`config.mk`:
```
export PLATFORM = ihp-sg13g2
export DESIGN_NAME = flex_counter_ud
export DESIGN_NICKNAME = d
export VERILOG_FILES = /design/src/rtl/flex_cnt_pkg.sv /design/src/rtl/flex_cnt_step.sv /design/src/rtl/flex_counter_ud.sv
export SDC_FILE = /design/constraint.sdc
export NUM_CORES = 1
export LEC_CHECK = 0
export ABC_CLOCK_PERIOD_IN_PS = 1400
export BUFFER_PORTS_ARGS = -buffer_cell sg13g2_buf_2
export CAP_MARGIN = 25
export CORE_AREA = 22 22 85 88
export DETAILED_ROUTE_END_ITERATION = 10
export DIE_AREA = 0 0 107 110
export PLACE_DENSITY = 0.79
export SYNTH_ARGS = -nofsm -noshare
export SYNTH_HDL_FRONTEND = slang
export SYNTH_SLANG_ARGS = --single-unit
```
`constraint.sdc`:
```
create_clock -name clk -period 1.4 [get_ports clk]
set_clock_uncertainty 0.15 [all_clocks]
set_input_delay 0.21 -clock clk [delete_from_list [all_inputs] [get_ports clk]]
set_output_delay 0.21 -clock clk [all_outputs]
set_load 0.005 [all_outputs]
```
`src/rtl/flex_cnt_pkg.sv`:
```
// ---------------------------------------------------------------------------
// flex_cnt_pkg
// Shared types and helpers for the flex_counter_ud family.
//   cnt_mode_t : terminal behaviour selector (wrap-to-1, wrap-to-0, saturate)
//   base_of()  : lower terminal value (0 or 1) for a given mode/rollover_val
// ---------------------------------------------------------------------------
package flex_cnt_pkg;

   typedef enum logic [1:0] {
      MODE_WRAP1 = 2'b00,
      MODE_WRAP0 = 2'b01,
      MODE_SAT   = 2'b10,
      MODE_RSVD  = 2'b11
   } cnt_mode_t;

   // Lower terminal is 1 only for the legacy wrap-to-1 behaviour (the reserved
   // encoding aliases it). With rollover_val==0 a base of 1 would sit above
   // the upper terminal, so the base drops to 0 there.
   function automatic logic base_of(input cnt_mode_t mode,
                                    input logic [31:0] rollover_val);
      return ((mode == MODE_WRAP1) || (mode == MODE_RSVD)) &&
             (rollover_val != 32'd0);
   endfunction

endpackage

```
`src/rtl/flex_cnt_step.sv`:
```
// ---------------------------------------------------------------------------
// flex_cnt_step
// Purely combinational one-step calculation for an up/down flex counter.
// Ports:
//   i_count          current count
//   i_count_up       1 = increment, 0 = decrement
//   i_mode           cnt_mode_t encoding of terminal behaviour
//   i_rollover_val   upper terminal value
//   o_next_count     count after one enabled step
//   o_terminal_event 1 when this step hits/crosses the terminal
//   o_terminal_val   terminal for the current direction (flag compare value)
// ---------------------------------------------------------------------------
module flex_cnt_step
   import flex_cnt_pkg::*;
#(
   parameter int NUM_CNT_BITS = 4
) (
   input  logic [NUM_CNT_BITS-1:0] i_count,
   input  logic                    i_count_up,
   input  logic [1:0]              i_mode,
   input  logic [NUM_CNT_BITS-1:0] i_rollover_val,
   output logic [NUM_CNT_BITS-1:0] o_next_count,
   output logic                    o_terminal_event,
   output logic [NUM_CNT_BITS-1:0] o_terminal_val
);

   localparam logic [NUM_CNT_BITS-1:0] ONE = NUM_CNT_BITS'(1);

   cnt_mode_t                 w_mode;
   logic                      w_sat;
   logic [NUM_CNT_BITS-1:0]   w_base;

   assign w_mode = cnt_mode_t'(i_mode);
   assign w_sat  = (w_mode == MODE_SAT);
   assign w_base = base_of(w_mode, 32'(i_rollover_val)) ? ONE : '0;

   // NOTE: every output of this always_comb gets a default first so no path
   // leaves one unassigned; that is what keeps it free of inferred latches.
   always_comb begin
      o_next_count     = i_count;
      o_terminal_event = 1'b0;
      o_terminal_val   = i_count_up ? i_rollover_val : w_base;
      if (i_count_up) begin
         // >= rather than == so a count loaded above rollover_val still wraps
         // instead of running on to the all-ones overflow.
         if (i_count >= i_rollover_val) begin
            o_terminal_event = 1'b1;
            o_next_count     = w_sat ? i_count : w_base;
         end else begin
            o_next_count = i_count + ONE;
         end
      end else begin
         if (i_count <= w_base) begin
            o_terminal_event = 1'b1;
            o_next_count     = w_sat ? i_count : i_rollover_val;
         end else begin
            o_next_count = i_count - ONE;
         end
      end
   end

endmodule

```
`src/rtl/flex_counter_ud.sv`:
```
// ---------------------------------------------------------------------------
// flex_counter_ud
// Parametrised up/down counter with synchronous clear/load and selectable
// terminal behaviour (wrap-to-1, wrap-to-0, saturate). All outputs registered.
// Ports:
//   clk, n_rst          clock (rising edge), async active-low reset
//   clear               synchronous clear, highest priority
//   load, load_val      synchronous parallel load
//   count_enable        advance one step
//   count_up            1 = up, 0 = down
//   mode                cnt_mode_t terminal behaviour
//   rollover_val        upper terminal value
//   count_out           current count
//   rollover_flag       count_out equals terminal for current direction
//   wrap_pulse          one-cycle strobe after each enabled terminal event
// ---------------------------------------------------------------------------
module flex_counter_ud
   import flex_cnt_pkg::*;
#(
   parameter int NUM_CNT_BITS = 4
) (
   input  logic                    clk,
   input  logic                    n_rst,
   input  logic                    clear,
   input  logic                    load,
   input  logic [NUM_CNT_BITS-1:0] load_val,
   input  logic                    count_enable,
   input  logic                    count_up,
   input  logic [1:0]              mode,
   input  logic [NUM_CNT_BITS-1:0] rollover_val,
   output logic [NUM_CNT_BITS-1:0] count_out,
   output logic                    rollover_flag,
   output logic                    wrap_pulse
);

   logic [NUM_CNT_BITS-1:0] r_count;
   logic                    r_flag;
   logic                    r_pulse;

   logic [NUM_CNT_BITS-1:0] w_step_count;
   logic                    w_term_event;
   logic [NUM_CNT_BITS-1:0] w_term_val;

   logic [NUM_CNT_BITS-1:0] w_count_d;
   logic                    w_flag_d;
   logic                    w_pulse_d;

   flex_cnt_step #(
      .NUM_CNT_BITS (NUM_CNT_BITS)
   ) u_step (
      .i_count          (r_count),
      .i_count_up       (count_up),
      .i_mode           (mode),
      .i_rollover_val   (rollover_val),
      .o_next_count     (w_step_count),
      .o_terminal_event (w_term_event),
      .o_terminal_val   (w_term_val)
   );

   // Priority clear > load > enable > hold. The flag is computed from the
   // value about to be registered so it lines up with count_out exactly.
   always_comb begin
      w_count_d = r_count;
      w_flag_d  = (r_count == w_term_val);
      w_pulse_d = 1'b0;
      if (clear) begin
         w_count_d = '0;
         w_flag_d  = 1'b0;
      end else if (load) begin
         w_count_d = load_val;
         w_flag_d  = (load_val == w_term_val);
      end else if (count_enable) begin
         w_count_d = w_step_count;
         w_flag_d  = (w_step_count == w_term_val);
         w_pulse_d = w_term_event;
      end
   end

   // NOTE: sequential state uses non-blocking assignments so every register
   // samples its pre-edge inputs regardless of statement order.
   always_ff @(posedge clk or negedge n_rst) begin
      if (!n_rst) begin
         r_count <= '0;
         r_flag  <= 1'b0;
         r_pulse <= 1'b0;
      end else begin
         r_count <= w_count_d;
         r_flag  <= w_flag_d;
         r_pulse <= w_pulse_d;
      end
   end

   assign count_out     = r_count;
   assign rollover_flag = r_flag;
   assign wrap_pulse    = r_pulse;

endmodule

```
==> impl_metrics.yaml, run 1 <==
run_status:
  status: "finished, violations left"
  failed_checks: "negative setup slack"
clock_tree:
  clk_latency_ns: 0.14
  cts_max_level: 1
  clk_pin_slew_ns: 0.04
  cts.sinks: 6
  numCtsBuffers: 3
  clk_path_buf_depth: 2
  cts_tree: "built"
  clock-root-buffer: "buf_2"
synthesis:
  syn_area_per_cell_um2: 11.2
  synth_cells: 166
  synth_nets: 182
  ys_warn_count: 1
  synth_ff_type: "dfrbpq_1"
  synth_top_area_cell: "dfrbpq_1"
  yosysTopAreaCellShare_pct: 15.8
  syn_area_um2: 1860
  synth-seq-area-share_pct: 15.8
  ys_types: 31
  ys_seq_elements: 6
  ys_top_cells_by_area: "dfrbpq_1 16%, a221oi_1 9.4%, nor2_1 7.8%"
detailed_routing:
  drc: 0
  wl_metal4_um: 700
  vias: 1651
  routedWlPerCell_um: 23.4
  drt-total-wl_um: 6100
  metal3_length_um: 2340
  drt_pass1_iterations: 4
  drt-vias-per-instance: 6.33
  wl_metal2_um: 3000
  drt-initial-drc-count: 169
  route.antenna.remaining_nets: 0
setup_path:
  r2r_slack_ns: -0.27
  rr_endpoint: "rollover_flag"
  arrival_ns: 1.53
  ff2ff_path_depth: 9
  critPathLaunchType: "register"
  cp_max_fo: 3
  worst-path-buf-inv: 2
  startpoint: "count_out[1]"
  endpoint_kind: "register"
  cp_cell_sequence: "nand2b_2, a221oi_1, buf_2, o21ai_1, a221oi_1, buf_1, mux2_2, o21ai_1, nor4_2"
  cp_top_family: "compound AO/OA/AOI/OAI gates"
  crit_required_ns: 1.26
  cp_slowest_stage_delay_ns: 0.25
  path_class: "register to register"
  rr_startpoint: "count_out[1]"
  crit_slowest_cell: "a221oi_1"
floorplan:
  rows: 17
  die_w_um: 107
  io_pins: 22
  dieArea_um2: 11800
  coreArea_um2: 4040
  die_y_um: 110
  start_util_pct: 46.0
  nWellTaps: 0
sta:
  drv_fanout: 0
  slew_headroom_pct: 88.8
  post-route-min-period_ns: 1.67
  rsz0062_at_grt: "true"
  maxSlewViolCount: 0
  fin_ws_ns: -0.272
  fin_crit_sh_pct: 119
  fin_hold_ws_ns: 0.0907
  finalSetupViolCount: 4
  worst_pin_slew_ns: 0.281
  final_hold_viol_count: 0
  fmax_ghz: 0.598
pwr:
  powerDensity_nw_per_um2: 250
  ir_worst_vdd_v: 0.00180
  seq_power_share_pct: 39.0
  power_switching_share_pct: 33.9
  p_clk_share_pct: 12.1
  p_comb_share_pct: 48.9
  switchingPower_mw: 0.221
  intPower_mw: 0.432
  p_leak_nw: 103
placement:
  port_buffers: 21
  place.gp.congestion: 0.507
  place_ws_ns: -0.252
  dp_hpwl_um: 4910
worst_hold_path:
  hold_end: "count_out[0]"
  hold_path_class: "input port to register"
  min_path_cells: 2
  hold_start: "clear"
grt:
  grt_pass1_vias: 1565
  grt_pass1_wl_um: 9700
  grt_use_total_pct: 7.35
  grt_overflow: 0
  grt_max_degree: 9
  antenna_found_initial: 0
cells_and_area:
  syn2layout_area_growth_pct: 40.7
  nNetsFinal: 279
  n_antenna_cell: 0
  drive_above_1_share_pct: 18.8
flow_run:
  maxCapViolCount: 0
flip-flops by register name, summed over array words and instances (netlist names):
signal,cells
wrap_pulse,1
count_out,4
rollover_flag,1
cell usage in the layout (no fill, tap or decap), drive strengths merged:
cell	n
a21o	7
mux2	1
nand3	4
dfrbpq	6
o21ai	15
nand4	5
nand2	15
and3	3
a21oi	15
nand3b	1
and2	4
and4	1
xor2	2
inv	11
a22oi	3
nand2b	6
nor4	6
buf	105
nor3	2
xnor2	2
nor2b	8
a221oi	12
nor2	20
or2	5
or4	2
routing by layer:
| layer | global-route usage, % | share of wire [%] |
|---|---|---|
| Metal3 | 10.3 | 38 |
| Metal4 | 0.940 | 11 |
| Metal2 | 19.2 | 49 |
| Metal5 | 0 | 0.95 |
synth_stat cells (2+ instances only):
cell type / n
nor2_1: 20
a21oi_1: 15
nand2_1: 15
o21ai_1: 15
a221oi_1: 12
inv_1: 10
nor2b_1: 8
a21o_1: 7
buf_1: 7
dfrbpq_1: 6
nand2b_1: 5
nand4_1: 5
nor4_1: 5
and2_1: 4
nand3_1: 4
or2_1: 4
a22oi_1: 3
and3_1: 3
buf_8: 2
nor3_1: 2
or4_1: 2
xnor2_1: 2
xor2_1: 2
power by group through the flow:
stage / clock network, mW / logic, mW / registers [mW]
after floorplan: 0 / 0.161 / 0.254
after CTS: 0.0816 / 0.305 / 0.255
after global routing: 0.0870 / 0.347 / 0.255
after detailed placement: 0 / 0.292 / 0.255
after global placement: 0 / 0.282 / 0.255
final: 0.0792 / 0.319 / 0.255
how the worst max path moves through the flow:
stage	to	slack [ns]	cells after the start
after CTS	rollover_flag	-0.20	9
after detailed placement	rollover_flag	-0.25	10
after global placement	rollover_flag	-0.26	10
after global routing	rollover_flag	-0.36	9
after floorplan	count_out[2]	-0.10	8
final	rollover_flag	-0.27	9
cell families after synthesis:
logic type | after synthesis | share of synthesized area [%]
AOI/OAI and AO/OA | 52 | 30.6
xor gates and xnor gates | 4 | 3.13
DFF | 6 | 15.8
buffers and inverters | 21 | 9.08
muxes | 1 | 1.07
and+or+nand+nor | 82 | 40.3
metrics by stage:
stage	TNS [ns]	instances	total power, mW	area, um2	utilization (%)
floorplan	-0.238	166	0.415	1880	-
global placement	-0.787	252	0.537	2510	62.1
detailed placement	-0.880	252	0.548	2510	62.1
CTS	-0.594	259	0.642	2600	64.4
global route	-1.42	261	0.690	2610	64.7
finish	-0.885	261	0.654	2610	64.7
layout make-up:
cell class	count	area [um2]
clock buffers	3	27.2
fillers	222	1430
repair buffers	102	807
multi-input cells	139	1420
flip-flops and latches	6	299
inverters	11	65.3
timing repair:
item	in CTS	in global routing
pin swaps	6	8
endpoints found under the setup margin	4	6
hold buffers	0	0
setup buffers	4	3
resized for setup	10	0
No activity file was read; power rests on OpenSTA's default activity.
==> run 2: changes to the inputs <==
--- a/config.mk
+++ b/config.mk
@@ -5,13 +5,13 @@
 export SDC_FILE = /design/constraint.sdc
 export NUM_CORES = 1
 export LEC_CHECK = 0
-export ABC_CLOCK_PERIOD_IN_PS = 1400
+export ABC_CLOCK_PERIOD_IN_PS = 1900
 export BUFFER_PORTS_ARGS = -buffer_cell sg13g2_buf_2
 export CAP_MARGIN = 25
 export CORE_AREA = 22 22 85 88
 export DETAILED_ROUTE_END_ITERATION = 10
 export DIE_AREA = 0 0 107 110
-export PLACE_DENSITY = 0.79
+export PLACE_DENSITY = 0.77
 export SYNTH_ARGS = -nofsm -noshare
 export SYNTH_HDL_FRONTEND = slang
 export SYNTH_SLANG_ARGS = --single-unit
==> constraint.sdc (replaced) <==
create_clock -name clk -period 1.9 [get_ports clk]
set_clock_uncertainty 0.15 [all_clocks]
set_input_delay 0.285 -clock clk [delete_from_list [all_inputs] [get_ports clk]]
set_output_delay 0.285 -clock clk [all_outputs]
set_load 0.005 [all_outputs]
==> run 2 against run 1 <==
  * The flow now finishes without violations
  * Die area did not move
  * Clock-buffer cell count unchanged
  * Wire length decreased by 17%
  * Sequential power is 27% lower
  * Non-clock buffer count shrank 61
  * Final cell count is 23% lower
  * Register-to-register slack better by 0.44 ns
  * Final area is 19% lower
  * Critical path type unchanged
==> impl_metrics.yaml, run 2 (synthesis gave the netlist of run 1 again) <==
run_status:
  status: "finished clean"
cells_and_area:
  nFillCells: 253
  multi_input_area_um2: 1400
  drive_above_1_share_pct: 14.5
  syn2layout_area_growth_pct: 13.8
  seq_area_um2: 294
  n_antenna_cell: 0
  largest_reg_flops: 4
  final_core_util_pct: 52.3
  final_cell_mix: "24 x buf_2, 20 x nor2_1, 20 x buf_1"
  nNetsFinal: 218
  layout_commonest_cell: "buf_2"
  fin_area_um2: 2110
pwr:
  p_leak_nw: 128
  powerDensity_nw_per_um2: 202
  ir_worst_vdd_v: 0.00160
flow_run:
  maxCapViolCount: 0
floorplan:
  io_pins: 22
  nWellTaps: 0
  coreArea_um2: 4040
  die_w_um: 107
  rows: 17
  die_y_um: 110
  start_util_pct: 46.0
  dieArea_um2: 11800
placement:
  place_ws_ns: 0.116
  dp_hpwl_um: 4260
  port_buffers: 21
  place.gp.congestion: 0.505
  dpl_cell_area_um2: 2090
detailed_routing:
  drt-initial-drc-count: 261
  routedWlPerCell_um: 25.2
  drc: 0
  drt_pass1_iterations: 4
  drt-vias-per-instance: 6.79
  route.antenna.remaining_nets: 0
  drt-total-wl_um: 5030
  vias: 1358
grt:
  antenna_found_initial: 0
  grt_max_degree: 9
  grt_overflow: 0
  grt_pass1_vias: 1318
  grt_use_total_pct: 6.13
  grt_pass1_wl_um: 8150
clock_tree:
  cts_resized: 0
  clk_latency_ns: 0.14
  clk_path_buf_depth: 2
  clk_pin_slew_ns: 0.05
  cts_hold_buffers: 0
  cts_max_level: 1
  cts_tree: "built"
  clock-root-buffer: "buf_2"
  postCtsSetupBuffers: 0
  cts.sinks: 6
  numCtsBuffers: 3
sta:
  drv_fanout: 0
  finalSetupViolCount: 0
  final_hold_viol_count: 0
  fin_hold_ws_ns: 0.167
  rsz0062_at_grt: "false"
  fmax_ghz: 0.578
  worst_pin_slew_ns: 0.268
  fin_crit_sh_pct: 91.0
  fin_tns_setup_ns: 0
  post-route-min-period_ns: 1.73
  fin_ws_ns: 0.170
  slew_headroom_pct: 89.3
  maxSlewViolCount: 0
setup_path:
  cp_max_fo: 7
  r2r_slack_ns: 0.17
  path_class: "register to register"
  endpoint_kind: "register"
  arrival_ns: 1.59
  crit_required_ns: 1.76
  critPathLaunchType: "register"
worst_hold_path:
  hold_path_class: "input port to register"
## run 2: cell types whose count changed in the layout (fill, tap and decap cells not counted), moves of 3 or more
| cell | change |
|---|---|
| buf_1 | -48 |
| buf_2 | -12 |
| a21oi_1 | +3 |
| a21oi_2 | -3 |
| dfrbpq_1 | +3 |
| dfrbpq_2 | -3 |
## run 2: routing by layer
layer	wire length (um)	global-route usage, %	up-vias
Metal1	-	-	679
Metal2	2470	16.4	594
Metal3	2030	8.60	82
Metal4	524	0.449	3
Metal5	11	0	-
## run 2: metrics by stage
step                      instances  total power, mW
after global placement          197            0.360
final                           200            0.428
after floorplan                 166            0.304
after global routing            200            0.452
after CTS                       200            0.425
after detailed placement        197            0.365
## run 2: path summary, 6_finish.rpt
path                                   start      endpoint  cells past startpoint
worst min register to register  count_out[1]  count_out[1]                      3
worst min-delay path                   clear  count_out[1]                      2
worst max-delay path            count_out[2]  count_out[1]                      8
min in group asynchronous              n_rst  count_out[3]                      1
worst max register to register  count_out[2]  count_out[1]                      8
max in group asynchronous              n_rst  count_out[0]                      1
## run 2: report_power, final
| part | total (mW) | switching (mW) | internal, mW |
|---|---|---|---|
| Combinational | 0.181 | 0.109 | 0.0718 |
| Sequential | 0.186 | 0.00549 | 0.181 |
| Clock | 0.0608 | 0.0296 | 0.0310 |
## run 2: area by class of cell
cell class	instances	share of cell area (%)
Multi-Input combinational cell	139	66.0
Sequential cell	6	13.9
Timing Repair Buffer	41	15.9
Inverter	11	2.92
Clock buffer	3	1.29
## run 2: worst max-delay path, stage by stage, from the launching register on
cell and delay, ns:
dfrbpq_1 0.23, buf_1 0.17, nor2_1 0.22, and4_1 0.24, a21oi_1 0.12, nor2_1 0.11, a21o_1 0.15, o21ai_1 0.07
a221oi_1 0.13
==> run 3: changes to the inputs <==
--- a/config.mk
+++ b/config.mk
@@ -5,7 +5,7 @@
 export SDC_FILE = /design/constraint.sdc
 export NUM_CORES = 1
 export LEC_CHECK = 0
-export ABC_CLOCK_PERIOD_IN_PS = 1900
+export ABC_CLOCK_PERIOD_IN_PS = 1600
 export BUFFER_PORTS_ARGS = -buffer_cell sg13g2_buf_2
 export CAP_MARGIN = 25
 export CORE_AREA = 22 22 85 88
==> constraint.sdc (replaced) <==
create_clock -name clk -period 1.6 [get_ports clk]
set_clock_uncertainty 0.15 [all_clocks]
set_input_delay 0.24 -clock clk [delete_from_list [all_inputs] [get_ports clk]]
set_output_delay 0.24 -clock clk [all_outputs]
set_load 0.005 [all_outputs]
==> run 3 against run 2 <==
  * Via count grew 19%
  * Combinational power grew 48%
  * Clock-buffer cell count is the same
  * Die area is the same
  * Critical endpoint is now rollover_flag
  * Largest power group is now combinational cells
  * Highest routed layer unchanged
==> impl_metrics.yaml, run 3 (synthesis gave the netlist of run 1 again) <==
grt:
  antenna_found_initial: 0
  grt_max_degree: 9
  grt_overflow: 0
  grt_pass1_vias: 1532
  grt_use_total_pct: 6.95
  grt_pass1_wl_um: 9230
floorplan:
  coreArea_um2: 4040
  rows: 17
  dieArea_um2: 11800
  start_util_pct: 46.0
  io_pins: 22
  die_w_um: 107
  die_y_um: 110
  nWellTaps: 0
sta:
  fin_tns_setup_ns: 0
  maxSlewViolCount: 0
  post-route-min-period_ns: 1.59
  worst_pin_slew_ns: 0.231
  finalSetupViolCount: 0
  rsz0062_at_grt: "true"
  drv_fanout: 0
  fin_crit_sh_pct: 99.6
  final_hold_viol_count: 0
  slew_headroom_pct: 90.8
  fmax_ghz: 0.628
pwr:
  ir_worst_vdd_v: 0.00345
  finalPower_mw: 0.559
  powerDensity_nw_per_um2: 227
  p_leak_nw: 109
setup_path:
  crit_slowest_cell: "a221oi_1"
  endpoint_kind: "register"
  r2r_slack_ns: 0.007
  arrival_ns: 1.47
  path_class: "register to register"
  cp_max_fo: 5
  critPathLaunchType: "register"
  cp_slowest_stage_delay_ns: 0.21
  ff2ff_path_depth: 9
  cp_cell_sequence: "nand2b_2, a221oi_1, buf_2, o21ai_1, a221oi_1, buf_1, mux2_2, o21ai_1, nor4_2"
  crit_required_ns: 1.47
flow_run:
  maxCapViolCount: 0
placement:
  port_buffers: 21
  dpl_cell_area_um2: 2340
  place.gp.congestion: 0.499
  dp_hpwl_um: 4840
cells_and_area:
  layout_commonest_cell: "buf_1"
  nNetsFinal: 254
  final_core_util_pct: 61.1
  largest_reg_flops: 4
  drive_above_1_share_pct: 20.8
  n_antenna_cell: 0
  fin_area_um2: 2470
  final_cell_mix: "46 x buf_1, 32 x buf_2, 20 x nor2_1, 15 x nand2_1, 15 x o21ai_1"
  syn2layout_area_growth_pct: 32.8
clock_tree:
  clk_pin_slew_ns: 0.04
  numCtsBuffers: 3
  cts_max_level: 1
  clk_latency_ns: 0.14
  clk_path_buf_depth: 2
  cts.sinks: 6
  cts_tree: "built"
  clock-root-buffer: "buf_2"
run_status:
  status: "finished clean"
detailed_routing:
  drt-vias-per-instance: 6.84
  drt-total-wl_um: 5740
  drt-initial-drc-count: 279
  metal3_length_um: 2320
  wl_metal2_um: 2600
  vias: 1614
  wl_metal4_um: 807
  drc: 0
  drt_pass1_iterations: 6
  routedWlPerCell_um: 24.3
  route.antenna.remaining_nets: 0
worst_hold_path:
  min_path_cells: 2
  hold_path_class: "input port to register"
## run 3: cell count changes in the layout (fill, tap and decap cells not counted), sizes merged
cell	before	now
buf	44	80
## run 3: final timing paths
kind | startpoint | end
hold / removal | clear | count_out[0]
setup reg to reg | count_out[0] | rollover_flag
min in group asynchronous | n_rst | wrap_pulse
max in group asynchronous | n_rst | count_out[2]
hold reg to reg | count_out[1] | count_out[1]
setup / recovery | count_out[0] | rollover_flag
## run 3: report_power, final
part	switching, mW	internal (mW)	total (mW)
Sequential	0.00726	0.216	0.224
Clock	0.0314	0.0367	0.0682
Combinational	0.151	0.117	0.267
## run 3: worst max-delay path, delay by kind of cell (launching register included)
family / cells / cell delay [ns]
compound gates: 4 / 0.53
buf+inv: 2 / 0.26
flops: 1 / 0.19
mux: 1 / 0.18
simple gates: 2 / 0.17
## run 3: cell type report
type | instances | area, um2
fillers | 229 | 1570
clock buffers | 3 | 27.2
flip-flops and latches | 6 | 298
multi-input cells | 139 | 1450
inverters | 11 | 61.7
repair buffers | 77 | 635
## run 3: per-stage QoR
| step | worst slack [ns] | hold WS, ns | cells |
|---|---|---|---|
| final | 0.00663 | 0.123 | 236 |
| after global routing | -0.0509 | 0.119 | 236 |
| after floorplan | 0.0416 | 0.146 | 166 |
| after global placement | -0.0577 | 0.270 | 230 |
| after detailed placement | -0.0760 | 0.261 | 230 |
| after CTS | 0.0135 | 0.112 | 234 |
## run 3: routing by layer
metal,global-route usage (%),up-vias,part of all wire (%)
Metal5,0,-,0.070
Metal2,18.2,734,45
Metal3,9.62,132,40
Metal4,1.10,3,14
Metal1,-,745,-
## run 3: repair_timing
action	in CTS	in global routing
gates resized for setup	5	9
setup buffers	1	2
hold buffers	0	0
endpoints found under the setup margin	2	4
pin swaps	6	10
gates cloned	0	0
